**config.mk**
```make
export PLATFORM = asap7
export DESIGN_NAME = fnd_scan_ctrl_flat
export DESIGN_NICKNAME = d
export VERILOG_FILES = /design/src/rtl/fnd_scan_ctrl_if.sv /design/src/rtl/fnd_scan_ctrl.sv /design/src/flat_wrapper.sv
export SDC_FILE = /design/constraint.sdc
export NUM_CORES = 1
export LEC_CHECK = 0
export BUFFER_PORTS_ARGS = -buffer_cell BUFx2_ASAP7_75t_R
export CORE_UTILIZATION = 38
export CORNER = BC
export CTS_CLUSTER_DIAMETER = 5
export DETAILED_ROUTE_END_ITERATION = 10
export GPL_TIMING_DRIVEN = 0
export MAX_ROUTING_LAYER = M5
export PLACE_DENSITY = 0.69
export RECOVER_POWER = 100
export SLEW_MARGIN = 40
export SYNTH_ARGS = -nofsm -noshare
export SYNTH_HDL_FRONTEND = slang
export SYNTH_SLANG_ARGS = --single-unit
```
**constraint.sdc**
```tcl
# times in ps, capacitances in fF
create_clock -name clk -period 262 [get_ports clk]
set_input_delay 39.3 -clock clk [delete_from_list [all_inputs] [get_ports clk]]
set_output_delay 39.3 -clock clk [all_outputs]
set_load 2 [all_outputs]
```
**src/rtl/fnd_scan_ctrl_if.sv**
```systemverilog
// Bus between the display-value producer and the 4-digit scan controller.
// The master side supplies the value to show; the slave side drives the
// nibble for seg_decoder and the active-low common-anode digit enables.
interface fnd_scan_ctrl_if;
  logic [15:0] value;
  logic [3:0]  dp_in;
  logic        load;
  logic        blank_lz;
  logic [3:0]  hex_value;
  logic        dp;
  logic [3:0]  com;
  logic        frame_start;

  modport master (
    output value, dp_in, load, blank_lz,
    input  hex_value, dp, com, frame_start
  );

  modport slave (
    input  value, dp_in, load, blank_lz,
    output hex_value, dp, com, frame_start
  );
endinterface

```
**src/rtl/fnd_scan_ctrl.sv**
```systemverilog
// Four-digit time-multiplexed scan stage that feeds seg_decoder.
// Each digit is lit for SCAN_DIV cycles and then all digits go dark for
// GAP_CYC cycles, which suppresses ghosting. A new value is first held in a
// pending buffer and is only copied into the displayed copy at the frame
// boundary (GAP of digit 3 into SHOW of digit 0), so a frame never tears.
// All outputs come from registers and are computed from next-state values,
// so each output register lines up with the state it describes.
module fnd_scan_ctrl #(
  parameter int SCAN_DIV = 100000,
  parameter int GAP_CYC  = 1000
) (
  input  logic           clk,
  input  logic           reset,
  fnd_scan_ctrl_if.slave bus
);

  localparam int MAXC = (SCAN_DIV > GAP_CYC) ? SCAN_DIV : GAP_CYC;
  localparam int CW   = (MAXC > 1) ? $clog2(MAXC) : 1;

  localparam logic [CW-1:0] SHOW_LAST = CW'(SCAN_DIV - 1);
  localparam logic [CW-1:0] GAP_LAST  = CW'(GAP_CYC - 1);

  localparam logic [0:0] ST_SHOW = 1'b0;
  localparam logic [0:0] ST_GAP  = 1'b1;

  logic [0:0]    state_q, state_d;
  logic [1:0]    idx_q, idx_d;
  logic [CW-1:0] cnt_q, cnt_d;

  logic [15:0] shown_q, shown_d;
  logic [3:0]  shown_dp_q, shown_dp_d;
  logic [15:0] pend_q, pend_d;
  logic [3:0]  pend_dp_q, pend_dp_d;
  logic        pend_valid_q, pend_valid_d;

  logic [3:0]  com_q, com_d;
  logic [3:0]  hex_q, hex_d;
  logic        dp_q, dp_d;
  logic        fs_q, fs_d;

  logic        enter_show;
  logic        frame_swap;
  logic [15:0] shifted;
  logic [3:0]  sel_nib;
  logic [3:0]  blank;
  logic        zero3, zero32, zero321;

  // Phase sequencing: SHOW for SCAN_DIV cycles, then GAP for GAP_CYC cycles,
  // advancing the digit index only when GAP hands over to the next SHOW.
  always_comb begin
    state_d    = state_q;
    idx_d      = idx_q;
    cnt_d      = cnt_q + 1'b1;
    enter_show = 1'b0;
    if (state_q == ST_SHOW) begin
      if (cnt_q == SHOW_LAST) begin
        state_d = ST_GAP;
        cnt_d   = '0;
      end
    end else begin
      if (cnt_q == GAP_LAST) begin
        state_d    = ST_SHOW;
        idx_d      = idx_q + 2'd1;
        cnt_d      = '0;
        enter_show = 1'b1;
      end
    end
  end

  assign frame_swap = enter_show && (idx_q == 2'd3);

  // Pending buffer capture and frame-boundary swap; a load that lands on
  // the swap edge bypasses the buffer and is shown in the frame just starting.
  always_comb begin
    pend_d       = pend_q;
    pend_dp_d    = pend_dp_q;
    pend_valid_d = pend_valid_q;
    shown_d      = shown_q;
    shown_dp_d   = shown_dp_q;
    if (bus.load) begin
      pend_d       = bus.value;
      pend_dp_d    = bus.dp_in;
      pend_valid_d = 1'b1;
    end
    if (frame_swap) begin
      if (bus.load) begin
        shown_d      = bus.value;
        shown_dp_d   = bus.dp_in;
        pend_valid_d = 1'b0;
      end else if (pend_valid_q) begin
        shown_d      = pend_q;
        shown_dp_d   = pend_dp_q;
        pend_valid_d = 1'b0;
      end
    end
  end

  // Leading-zero blanking mask for the value about to be displayed; a digit
  // with its decimal point requested always stays lit.
  always_comb begin
    zero3   = (shown_d[15:12] == 4'h0);
    zero32  = zero3 && (shown_d[11:8] == 4'h0);
    zero321 = zero32 && (shown_d[7:4] == 4'h0);
    blank   = 4'b0000;
    if (bus.blank_lz) begin
      blank[3] = zero3   && !shown_dp_d[3];
      blank[2] = zero32  && !shown_dp_d[2];
      blank[1] = zero321 && !shown_dp_d[1];
    end
  end

  assign shifted = shown_d >> {idx_d, 2'b00};
  assign sel_nib = shifted[3:0];

  // Output next-state: digit outputs are set on SHOW entry and held for the
  // whole SHOW; GAP darkens everything but leaves hex_value unchanged.
  always_comb begin
    com_d = com_q;
    hex_d = hex_q;
    dp_d  = dp_q;
    fs_d  = 1'b0;
    if (state_d == ST_GAP) begin
      com_d = 4'b1111;
      dp_d  = 1'b0;
    end else if (enter_show) begin
      hex_d = sel_nib;
      fs_d  = (idx_d == 2'd0);
      if (blank[idx_d]) begin
        com_d = 4'b1111;
        dp_d  = 1'b0;
      end else begin
        com_d = ~(4'b0001 << idx_d);
        dp_d  = shown_dp_d[idx_d];
      end
    end
  end

  // State, buffers and output registers; reset restarts from the GAP before
  // digit 0 and ignores any load presented in the same cycle.
  always_ff @(posedge clk) begin
    if (reset) begin
      state_q      <= ST_GAP;
      idx_q        <= 2'd3;
      cnt_q        <= '0;
      shown_q      <= '0;
      shown_dp_q   <= '0;
      pend_q       <= '0;
      pend_dp_q    <= '0;
      pend_valid_q <= 1'b0;
      com_q        <= 4'b1111;
      hex_q        <= 4'h0;
      dp_q         <= 1'b0;
      fs_q         <= 1'b0;
    end else begin
      state_q      <= state_d;
      idx_q        <= idx_d;
      cnt_q        <= cnt_d;
      shown_q      <= shown_d;
      shown_dp_q   <= shown_dp_d;
      pend_q       <= pend_d;
      pend_dp_q    <= pend_dp_d;
      pend_valid_q <= pend_valid_d;
      com_q        <= com_d;
      hex_q        <= hex_d;
      dp_q         <= dp_d;
      fs_q         <= fs_d;
    end
  end

  assign bus.com         = com_q;
  assign bus.hex_value   = hex_q;
  assign bus.dp          = dp_q;
  assign bus.frame_start = fs_q;

endmodule

```
**src/flat_wrapper.sv**
```systemverilog
// flat-port wrapper written by rule: the top's interface ports become plain ports
module fnd_scan_ctrl_flat 
#(
  parameter int SCAN_DIV = 100000,
  parameter int GAP_CYC  = 1000
)
  (clk, reset, bus_value, bus_dp_in, bus_load, bus_blank_lz, bus_hex_value, bus_dp, bus_com, bus_frame_start);
  fnd_scan_ctrl_if bus_i ();
  input  logic clk;
  input  logic reset;
  input wire logic [$bits(bus_i.value)-1:0] bus_value;
  input wire logic [$bits(bus_i.dp_in)-1:0] bus_dp_in;
  input wire logic [$bits(bus_i.load)-1:0] bus_load;
  input wire logic [$bits(bus_i.blank_lz)-1:0] bus_blank_lz;
  output wire logic [$bits(bus_i.hex_value)-1:0] bus_hex_value;
  output wire logic [$bits(bus_i.dp)-1:0] bus_dp;
  output wire logic [$bits(bus_i.com)-1:0] bus_com;
  output wire logic [$bits(bus_i.frame_start)-1:0] bus_frame_start;
  assign bus_i.value = bus_value;
  assign bus_i.dp_in = bus_dp_in;
  assign bus_i.load = bus_load;
  assign bus_i.blank_lz = bus_blank_lz;
  assign bus_hex_value = bus_i.hex_value;
  assign bus_dp = bus_i.dp;
  assign bus_com = bus_i.com;
  assign bus_frame_start = bus_i.frame_start;
  fnd_scan_ctrl #(.SCAN_DIV(SCAN_DIV), .GAP_CYC(GAP_CYC)) u_core (.clk(clk), .reset(reset), .bus(bus_i));
endmodule
```
==> reports/results.ini, run 1 <==
[outcome]
status = finished clean

[detailed_routing]
post_drt_via_cell_ratio = 6.799
dr.pass1.iters = 4
drcViolationCount = 0
drt_iter0_markers = 79
drt_wl_total_mm = 1.087
drtAntennaViolNets = 0
wl_per_cell_um = 1.952
vias = 3787

[clocking]
h-tree-depth = 3
cts_buffers = 9
cts_hold_buf = 0
clk_pin_slew_ps = 17
cts_tree = done
max-clock-path-buffers = 2
root_buffer = BUFx4
clk_latency_ps = 47
cts_sinks = 71

[power_and_ir_drop]
vdd_drop_max_mv = 5.010
p_leak_nw = 41.20
power_w = 0.0008215
powerDensity_nw_per_um2 = 13100

[job]
maxCapViolCount = 0

[floorplanning]
dieArea_um2 = 195.0
num_io_pins = 34
start_util = 0.3836
rows = 44
die_w_um = 13.96
die_height_um = 13.96
core-area_um2 = 141.8

[yosys]
ys_seq_area_frac = 0.3807
synth_warnings = 1
synth_top_flop_cell = DFFHQNx1
synthCells = 408
syn_area_per_cell_um2 = 0.1333
async_reset_ff_frac = 0
synth_area_um2 = 54.38
synth_cell_types = 38
yosys_register_bits = 71
syn-num-nets = 432

[placed_design]
place.detailed.hpwl_um = 806.2
gp_congestion = 0.5774
place_ws_ps = -17.48
io_buffers = 32
dp_cells = 528

[grt]
grt_max_degree = 12
gr-usage-all-layers = 0.09024
grt_pass1_wl_mm = 1.690
grt_pass1_vias = 3572
grt_remaining_overflow = 0

[cells_and_area]
layout.nets = 489
n_antenna_cell = 0
layout-drive-gt1-share = 0.4072
area_delta_synth_final_pct = 15.34
final_cells = 557

[setup_path]
crit_fanout = 4
r2r_start = u_core.cnt_q[1]$_SDFF_PP0_
critPathCaptureType = flop
worstSetupPathType = flop to flop
critPathLaunch = u_core.cnt_q[1]$_SDFF_PP0_
startpoint_type = flop
required_ps = 306
worstPathArrival_ps = 298

[hold_path]
hold_start = bus_value[1]
hp-class = input pin to flop

[sta]
worst_pin_slew_ps = 46.74
setup_slack_ps = 7.732
hold_ws_ps = 5.932
relSlewSlack = 0.8539
finalSetupViolCount = 0
period_minus_slack_ps = 254.3
setup-tns-final_ps = 0
finalHoldViolations = 0
period_share = 0.9705
skew_ps = 2.941
slew_viol_final = 0
timing.fmax_mhz = 3933

## state kept, by name, summed over array words and instances, names as in the netlist
register,flops
u_core.cnt_q,17
u_core.pend_q,16
u_core.shown_q,16
u_core.bus.com,4
u_core.bus.hex_value,4
u_core.pend_dp_q,4
u_core.shown_dp_q,4
u_core.idx_q,2
u_core.bus.dp,1
u_core.bus.frame_start,1
u_core.pend_valid_q,1
u_core.state_q,1
## worst paths after layout
check	endpoint	slack (ps)	cells past startpoint
hold reg to reg	u_core.pend_q[1]$_SDFFE_PP0P_	42	3
setup reg to reg	u_core.cnt_q[16]$_SDFF_PP0_	8	7
hold / removal	u_core.pend_q[1]$_SDFFE_PP0P_	6	3
setup / recovery	u_core.cnt_q[16]$_SDFF_PP0_	8	7
## Yosys cell counts (all sizes together) (4+ instances only)
master,instances,area (um^2)
AOI21,5,0.5832
AND3,22,1.925
AND4,11,1.123
OA31,5,1.094
OA211,12,1.400
AO211,5,1.166
OA21,18,1.837
AND2,32,2.858
BUF,22,1.604
AO21,12,1.050
NOR2,30,2.624
OR3,10,0.9769
AO32,5,0.5832
OR2,18,1.633
AND5,7,0.9914
OAI21,14,1.633
NAND2,39,3.412
DFFHQN,71,20.70
INV,36,1.575
OR5,4,0.4811
XNOR2,4,0.6561
AOI211,10,1.750
## critical path, stage by stage, from the launching register on
cell and delay [ps]:
DFFHQNx1 48, OR5x2 39, OR4x2 34, OR3x2 30, OR5x1 38, OR3x1 28, XNOR2x1 18, AND2x4 14
## routing by layer
layer | vias to the layer above | part of all wire | wire length, um | global-route usage
M1 | 1523 | - | - | -
M2 | 2077 | 0.42 | 461 | 0.1638
M3 | 166 | 0.47 | 506 | 0.1296
M4 | 21 | 0.082 | 89 | 0.02471
M5 | 0 | 0.027 | 29 | 0.02090
M6 | 0 | 0 | 0 | -
M7 | - | 0 | 0 | -
## final cells by class
type / count / area, um^2
repair buffers: 45 / 3.426
multi-input cells: 280 / 30.78
well taps: 88 / 2.566
flip-flops and latches: 71 / 20.70
clock inverters: 1 / 0.07290
fillers: 683 / 79.05
plain buffers: 22 / 1.706
clock buffers: 14 / 1.895
inverters: 36 / 1.575
## report_power, final
| group | internal, W | leakage (nW) | switching, W |
|---|---|---|---|
| logic | 0.0000319 | 28.3 | 0.0000382 |
| registers | 0.000417 | 11.3 | 0.00000665 |
| clock network | 0.000183 | 1.64 | 0.000145 |
## what timing repair did
action	4_1_cts	5_1_grt
setup buffers	7	6
gates cloned	0	1
gates resized for setup	3	5
pin swaps	3	4
setup endpoints to repair	8	7
## cells in the final DEF, fill, tap and decap left out, drive strengths merged, types with 4 or more instances in the layout
master,n
AO21,12
NAND2,39
AND4,11
INV,37
OAI21,14
BUF,81
AO211,5
XNOR2,4
AND5,8
OR3,10
OR2,18
AND2,32
DFFHQN,71
AO32,5
OA31,5
AOI21,5
OA211,12
AND3,22
NOR2,30
AOI211,10
OA21,18
OR5,4
## stage by stage
step / utilization / area [um^2]
after floorplan: - / 54.38
after global placement: 0.4181 / 59.28
after detailed placement: 0.4181 / 59.28
after CTS: 0.4368 / 61.92
after global routing: 0.4424 / 62.72
final: 0.4424 / 62.72
## kinds of logic after synthesis
family	synth area share
and+or+nand+nor	0.3134
AOI/OAI and AO/OA	0.2265
DFF	0.3807
buffers and inverters	0.05845
xor gates and xnor gates	0.02091
No activity file was read; power rests on OpenSTA's default activity.
==> inputs of run 2 (changes only) <==
--- a/config.mk
+++ b/config.mk
@@ -5,15 +5,15 @@
 export SDC_FILE = /design/constraint.sdc
 export NUM_CORES = 1
 export LEC_CHECK = 0
-export BUFFER_PORTS_ARGS = -buffer_cell BUFx2_ASAP7_75t_R
 export CORE_UTILIZATION = 38
 export CORNER = BC
 export CTS_CLUSTER_DIAMETER = 5
 export DETAILED_ROUTE_END_ITERATION = 10
+export DONT_BUFFER_PORTS = 1
 export GPL_TIMING_DRIVEN = 0
 export MAX_ROUTING_LAYER = M5
-export PLACE_DENSITY = 0.69
-export RECOVER_POWER = 100
+export PLACE_DENSITY = 0.67
+export REMOVE_ABC_BUFFERS = 1
 export SLEW_MARGIN = 40
 export SYNTH_ARGS = -nofsm -noshare
 export SYNTH_HDL_FRONTEND = slang
==> reports/results.ini, run 2 (synthesized netlist as in run 1, its figures left out) <==
[clocking]
clk_latency_ps = 47  ; about the same
cts_buffers = 9  ; unchanged
max-clock-path-buffers = 2  ; unchanged
cts_tree = done
clk_pin_slew_ps = 17  ; about the same
root_buffer = BUFx4
h-tree-depth = 3  ; unchanged
cts_sinks = 71  ; unchanged

[sta]
setup_slack_ps = 7.890  ; +0.1582 ps
finalHoldViolations = 0  ; unchanged
finalSetupViolCount = 0  ; unchanged
skew_ps = 3.300  ; +0.3589 ps
period_minus_slack_ps = 254.1  ; -0.1582 ps
worst_pin_slew_ps = 161.6  ; +114.9 ps
rsz0062_at_grt = false
hold_ws_ps = 5.026  ; -0.9058 ps
period_share = 0.9699  ; about the same
relSlewSlack = 0.4950  ; -0.3590
timing.fmax_mhz = 3935  ; about the same
slew_viol_final = 0  ; unchanged

[placed_design]
place.detailed.hpwl_um = 674.4  ; -16%
dp_cells = 474  ; -10%
io_buffers = 0  ; -100%
gp_congestion = 0.5716  ; -1.0%
place_ws_ps = -44.64  ; -27.16 ps

[setup_path]
startpoint_type = flop
worstPathArrival_ps = 291  ; -7 ps
required_ps = 299  ; -7 ps
worstSetupPathType = flop to flop
cpMaxStageDelayCell = DFFHQNx2
crit_fanout = 9  ; +5
critPathCaptureType = flop
reg2regPathDepth = 8  ; +1
path_cells = NOR2x1 -> AND5x2 -> BUFx6f -> AND4x1 -> AO211x2 -> AND5x1 -> AOI211x1 -> OAI21x1
cpPeakStageDelay_ps = 51  ; +3 ps

[cells_and_area]
top_register = u_core.cnt_q
layout-drive-gt1-share = 0.3735  ; -0.03370
top_regs = u_core.cnt_q (17), u_core.pend_q (16), u_core.shown_q (16)
fill_cells = 682  ; -0.15%
area_delta_synth_final_pct = 10.89
layout_commonest_cell = DFFHQNx1
final_cells = 519  ; -6.8%
n_antenna_cell = 0  ; unchanged
layout.nets = 451  ; -7.8%
final_cell_mix = 68 x DFFHQNx1, 38 x NAND2x1, 35 x INVx1
largest_reg_flops = 17  ; unchanged

[detailed_routing]
drt_wl_total_mm = 1.002  ; -7.8%
drcViolationCount = 0  ; unchanged
dr.pass1.iters = 4  ; unchanged
vias = 3573  ; -5.7%
wl_per_cell_um = 1.931  ; -1.1%
post_drt_via_cell_ratio = 6.884  ; +1.3%
drtAntennaViolNets = 0  ; unchanged
drt_iter0_markers = 77  ; -2.5%

[floorplanning]
rows = 44  ; unchanged
num_io_pins = 34  ; unchanged
die_height_um = 13.96  ; unchanged
core-area_um2 = 141.8  ; unchanged
start_util = 0.3836  ; unchanged
die_w_um = 13.96  ; unchanged
dieArea_um2 = 195.0  ; unchanged

[outcome]
status = finished clean

[power_and_ir_drop]
powerDensity_nw_per_um2 = 13500  ; +3.1%
p_leak_nw = 39.34  ; -4.5%
vdd_drop_max_mv = 3.808  ; -24%
power_w = 0.0008142  ; -0.89%

[hold_path]
hp-class = input pin to flop
whs_path_depth = 2  ; -1

[job]
maxCapViolCount = 0  ; unchanged

[grt]
grt_pass1_vias = 3383  ; -5.3%
gr-usage-all-layers = 0.08430  ; -0.005937
grt_pass1_wl_mm = 1.614  ; -4.5%
grt_max_degree = 43  ; +31
grt_remaining_overflow = 0  ; unchanged

[run 2: final timing paths]
path | from | end | slack [ps]
worst max-delay path | u_core.cnt_q[5]$_SDFF_PP0_ | u_core.bus.com[2]$_SDFFE_PP1P_ | 8
worst min-delay path | bus_dp_in[3] | u_core.pend_dp_q[3]$_SDFFE_PP0P_ | 5
worst max register to register | u_core.cnt_q[5]$_SDFF_PP0_ | u_core.bus.com[2]$_SDFFE_PP1P_ | 8
worst min register to register | u_core.pend_dp_q[2]$_SDFFE_PP0P_ | u_core.pend_dp_q[2]$_SDFFE_PP0P_ | 43
[run 2: through the flow]
step	setup TNS [ps]	cell area (um^2)	util
after detailed placement	-355.1	55.36	0.3905
after floorplan	-216.8	52.78	-
after global placement	-544.3	55.35	0.3904
final	0	60.30	0.4253
after global routing	0	60.30	0.4253
after CTS	0	59.57	0.4202
[run 2: critical path, delay by kind of cell (launching register included)]
kind            cells  cell delay [ps]
simple gates        4              116
compound gates      3               53
flops               1               51
buf+inv             1               18
[run 2: final cells by class]
| type | instances | area, um^2 | area share |
|---|---|---|---|
| Clock buffer | 14 | 1.895 | 0.03143 |
| Clock inverter | 1 | 0.07290 | 0.001209 |
| Inverter | 36 | 1.589 | 0.02635 |
| Multi-Input combinational cell | 280 | 31.04 | 0.5147 |
| Sequential cell | 71 | 20.75 | 0.3441 |
| Tap cell | 88 | 2.566 | 0.04255 |
| Timing Repair Buffer | 29 | 2.391 | 0.03965 |
[run 2: where the power goes]
part           internal [W]  switching, W
registers          0.000417    0.00000648
logic             0.0000280     0.0000335
clock network      0.000183      0.000146
[run 2: routing by layer]
| layer | global-route usage | wire length [um] | vias up | share of wire |
|---|---|---|---|---|
| M7 | - | 0 | - | 0 |
| M6 | - | 0 | 0 | 0 |
| M5 | 0.02367 | 37 | 0 | 0.037 |
| M4 | 0.02022 | 59 | 29 | 0.059 |
| M3 | 0.1191 | 469 | 133 | 0.47 |
| M2 | 0.1545 | 437 | 1964 | 0.44 |
| M1 | - | - | 1447 | - |
[run 2: timing repair]
action	CTS	global route
resized for setup	7	3
cloned	1	0
hold buffers	13	1
setup buffers	8	7
endpoints found under the hold margin	28	1
endpoints found under the setup margin	18	7
pin swaps	5	2
==> inputs of run 3 (changes only) <==
--- a/config.mk
+++ b/config.mk
@@ -5,6 +5,7 @@
 export SDC_FILE = /design/constraint.sdc
 export NUM_CORES = 1
 export LEC_CHECK = 0
+export CORE_ASPECT_RATIO = 0.6
 export CORE_UTILIZATION = 38
 export CORNER = BC
 export CTS_CLUSTER_DIAMETER = 5
==> reports/results.ini, run 3 (synthesized netlist as in run 1, its figures left out) <==
[setup_path]
reg2regPathDepth = 7  ; -1
required_ps = 302  ; +3 ps
crit_fanout = 4  ; -5
r2r_start = u_core.cnt_q[1]$_SDFF_PP0_
r2r_setup_slack_ps = 0.05  ; -8 ps
worstSetupPathType = flop to flop
r2r_end = u_core.cnt_q[16]$_SDFF_PP0_
worstPathArrival_ps = 302  ; +11 ps
critPathCaptureType = flop
critPathLaunch = u_core.cnt_q[1]$_SDFF_PP0_
startpoint_type = flop

[cells_and_area]
layout_commonest_cell = DFFHQNx1
final_cells = 502  ; -3.3%
layout-drive-gt1-share = 0.3779  ; +0.004330
n_antenna_cell = 0  ; unchanged
fill_cells = 665  ; -2.5%
final_cell_mix = 68 x DFFHQNx1, 38 x NAND2x1, 35 x INVx1
area_delta_synth_final_pct = 11.10
top_register = u_core.cnt_q
layout.nets = 453  ; +0.44%
utilization = 0.4277  ; +0.002318
top_regs = u_core.cnt_q (17), u_core.pend_q (16), u_core.shown_q (16)
largest_reg_flops = 17  ; unchanged

[sta]
period_minus_slack_ps = 261.9  ; +7.836 ps
relSlewSlack = 0.5023  ; +0.007339
timing.fmax_mhz = 3818  ; -3.0%
finalSetupViolCount = 0  ; unchanged
slew_viol_final = 0  ; unchanged
worst_pin_slew_ps = 159.3  ; -2.348 ps
rsz0062_at_grt = true
skew_ps = 4.191  ; +0.8912 ps
period_share = 0.9998  ; +0.02991
finalHoldViolations = 0  ; unchanged
hold_ws_ps = 3.714  ; -1.312 ps
setup_slack_ps = 0.05435  ; -7.836 ps

[clocking]
root_buffer = BUFx4
clk_pin_slew_ps = 20  ; +3 ps
cts_buffers = 9  ; unchanged
cts_tree = done
max-clock-path-buffers = 2  ; unchanged
clk_latency_ps = 49  ; +2 ps
h-tree-depth = 3  ; unchanged
cts_sinks = 71  ; unchanged

[hold_path]
whs_path_depth = 2  ; unchanged
hp-class = input pin to flop
hold_start = bus_dp_in[3]
whs_endpoint = u_core.pend_dp_q[3]$_SDFFE_PP0P_

[detailed_routing]
post_drt_via_cell_ratio = 7.448  ; +8.2%
drt_iter0_markers = 94  ; +22%
drcViolationCount = 0  ; unchanged
dr.pass1.iters = 3  ; -1
vias = 3739  ; +4.6%
wl_per_cell_um = 2.147  ; +11%
drtAntennaViolNets = 0  ; unchanged
drt_wl_total_mm = 1.078  ; +7.6%

[grt]
grt_max_degree = 43  ; unchanged
gr-usage-all-layers = 0.08772  ; +0.003420
grt_pass1_wl_mm = 1.664  ; +3.1%
grt_remaining_overflow = 0  ; unchanged
grt_pass1_vias = 3356  ; -0.80%

[outcome]
status = finished clean

[floorplanning]
core-area_um2 = 141.3  ; -0.35%
die_w_um = 17.44  ; +25%
die_height_um = 11.27  ; -19%
start_util = 0.3849  ; +0.001347
rows = 34  ; -23%
dieArea_um2 = 196.5  ; +0.80%
num_io_pins = 34  ; unchanged

[placed_design]
io_buffers = 0  ; unchanged
place.detailed.hpwl_um = 742.2  ; +10%
place_ws_ps = -49.15  ; -4.504 ps
gp_congestion = 0.6008  ; +5.1%
dp_cells = 454  ; -4.2%

[job]
maxCapViolCount = 0  ; unchanged

[power_and_ir_drop]
p_leak_nw = 40.30  ; +2.4%
powerDensity_nw_per_um2 = 14120  ; +4.6%
vdd_drop_max_mv = 3.830  ; +0.56%
power_w = 0.0008534  ; +4.8%

-- run 3: through the flow --
step	setup TNS, ps	instance area (um^2)
after floorplan	-216.8	52.78
after global placement	-559.3	54.76
after detailed placement	-388.2	54.78
after CTS	0	59.25
after global routing	-9.614	60.42
final	0	60.42
-- run 3: layer usage --
metal	vias up	GRT usage	wire, um
M1	1452	-	-
M2	2046	0.1883	527
M3	214	0.1047	415
M4	27	0.02459	112
M5	0	0.01442	23
M6	0	-	0
M7	-	-	0
-- run 3: layout make-up --
class	instances	area, um^2	area share
flip-flops and latches	71	20.75	0.3434
well taps	68	1.983	0.03282
clock buffers	12	1.910	0.03161
clock inverters	4	0.3645	0.006033
repair buffers	31	2.683	0.04440
inverters	36	1.589	0.02630
multi-input cells	280	31.14	0.5154
-- run 3: worst max-delay path by stage --
stage / endpoint / slack, ps / cells after the start
6_report: u_core.cnt_q[16]$_SDFF_PP0_ / 0.05 / 7
5_1_grt: u_core.cnt_q[16]$_SDFF_PP0_ / -5 / 7
4_1_cts: u_core.cnt_q[16]$_SDFF_PP0_ / 0.09 / 7
3_5_place_dp: u_core.bus.com[1]$_SDFFE_PP1P_ / -49 / 7
3_3_place_gp: u_core.bus.com[1]$_SDFFE_PP1P_ / -63 / 7
2_1_floorplan: u_core.bus.com[1]$_SDFFE_PP1P_ / -35 / 7
-- run 3: power by group --
group / total, W / internal [W] / switching [W]
registers: 0.000423 / 0.000416 / 0.00000631
clock network: 0.000368 / 0.000203 / 0.000165
logic: 0.0000625 / 0.0000285 / 0.0000340
total: 0.000853 / 0.000648 / 0.000206
-- run 3: critical path, stage by stage (launching register included) --
cell,delay [ps]
DFFHQNx1,48
OR5x2,42
OR4x2,34
OR3x2,29
OR5x1,42
OR3x1,29
XNOR2x1,12
AND2x4,15
-- run 3: repair_timing --
action | 4_1_cts | 5_1_grt
endpoints found under the hold margin | 29 | 0
cloned | 1 | 0
setup buffers | 6 | 11
gates resized for setup | 7 | 4
endpoints found under the setup margin | 18 | 6
pin swaps | 5 | 7
hold buffers | 14 | 0
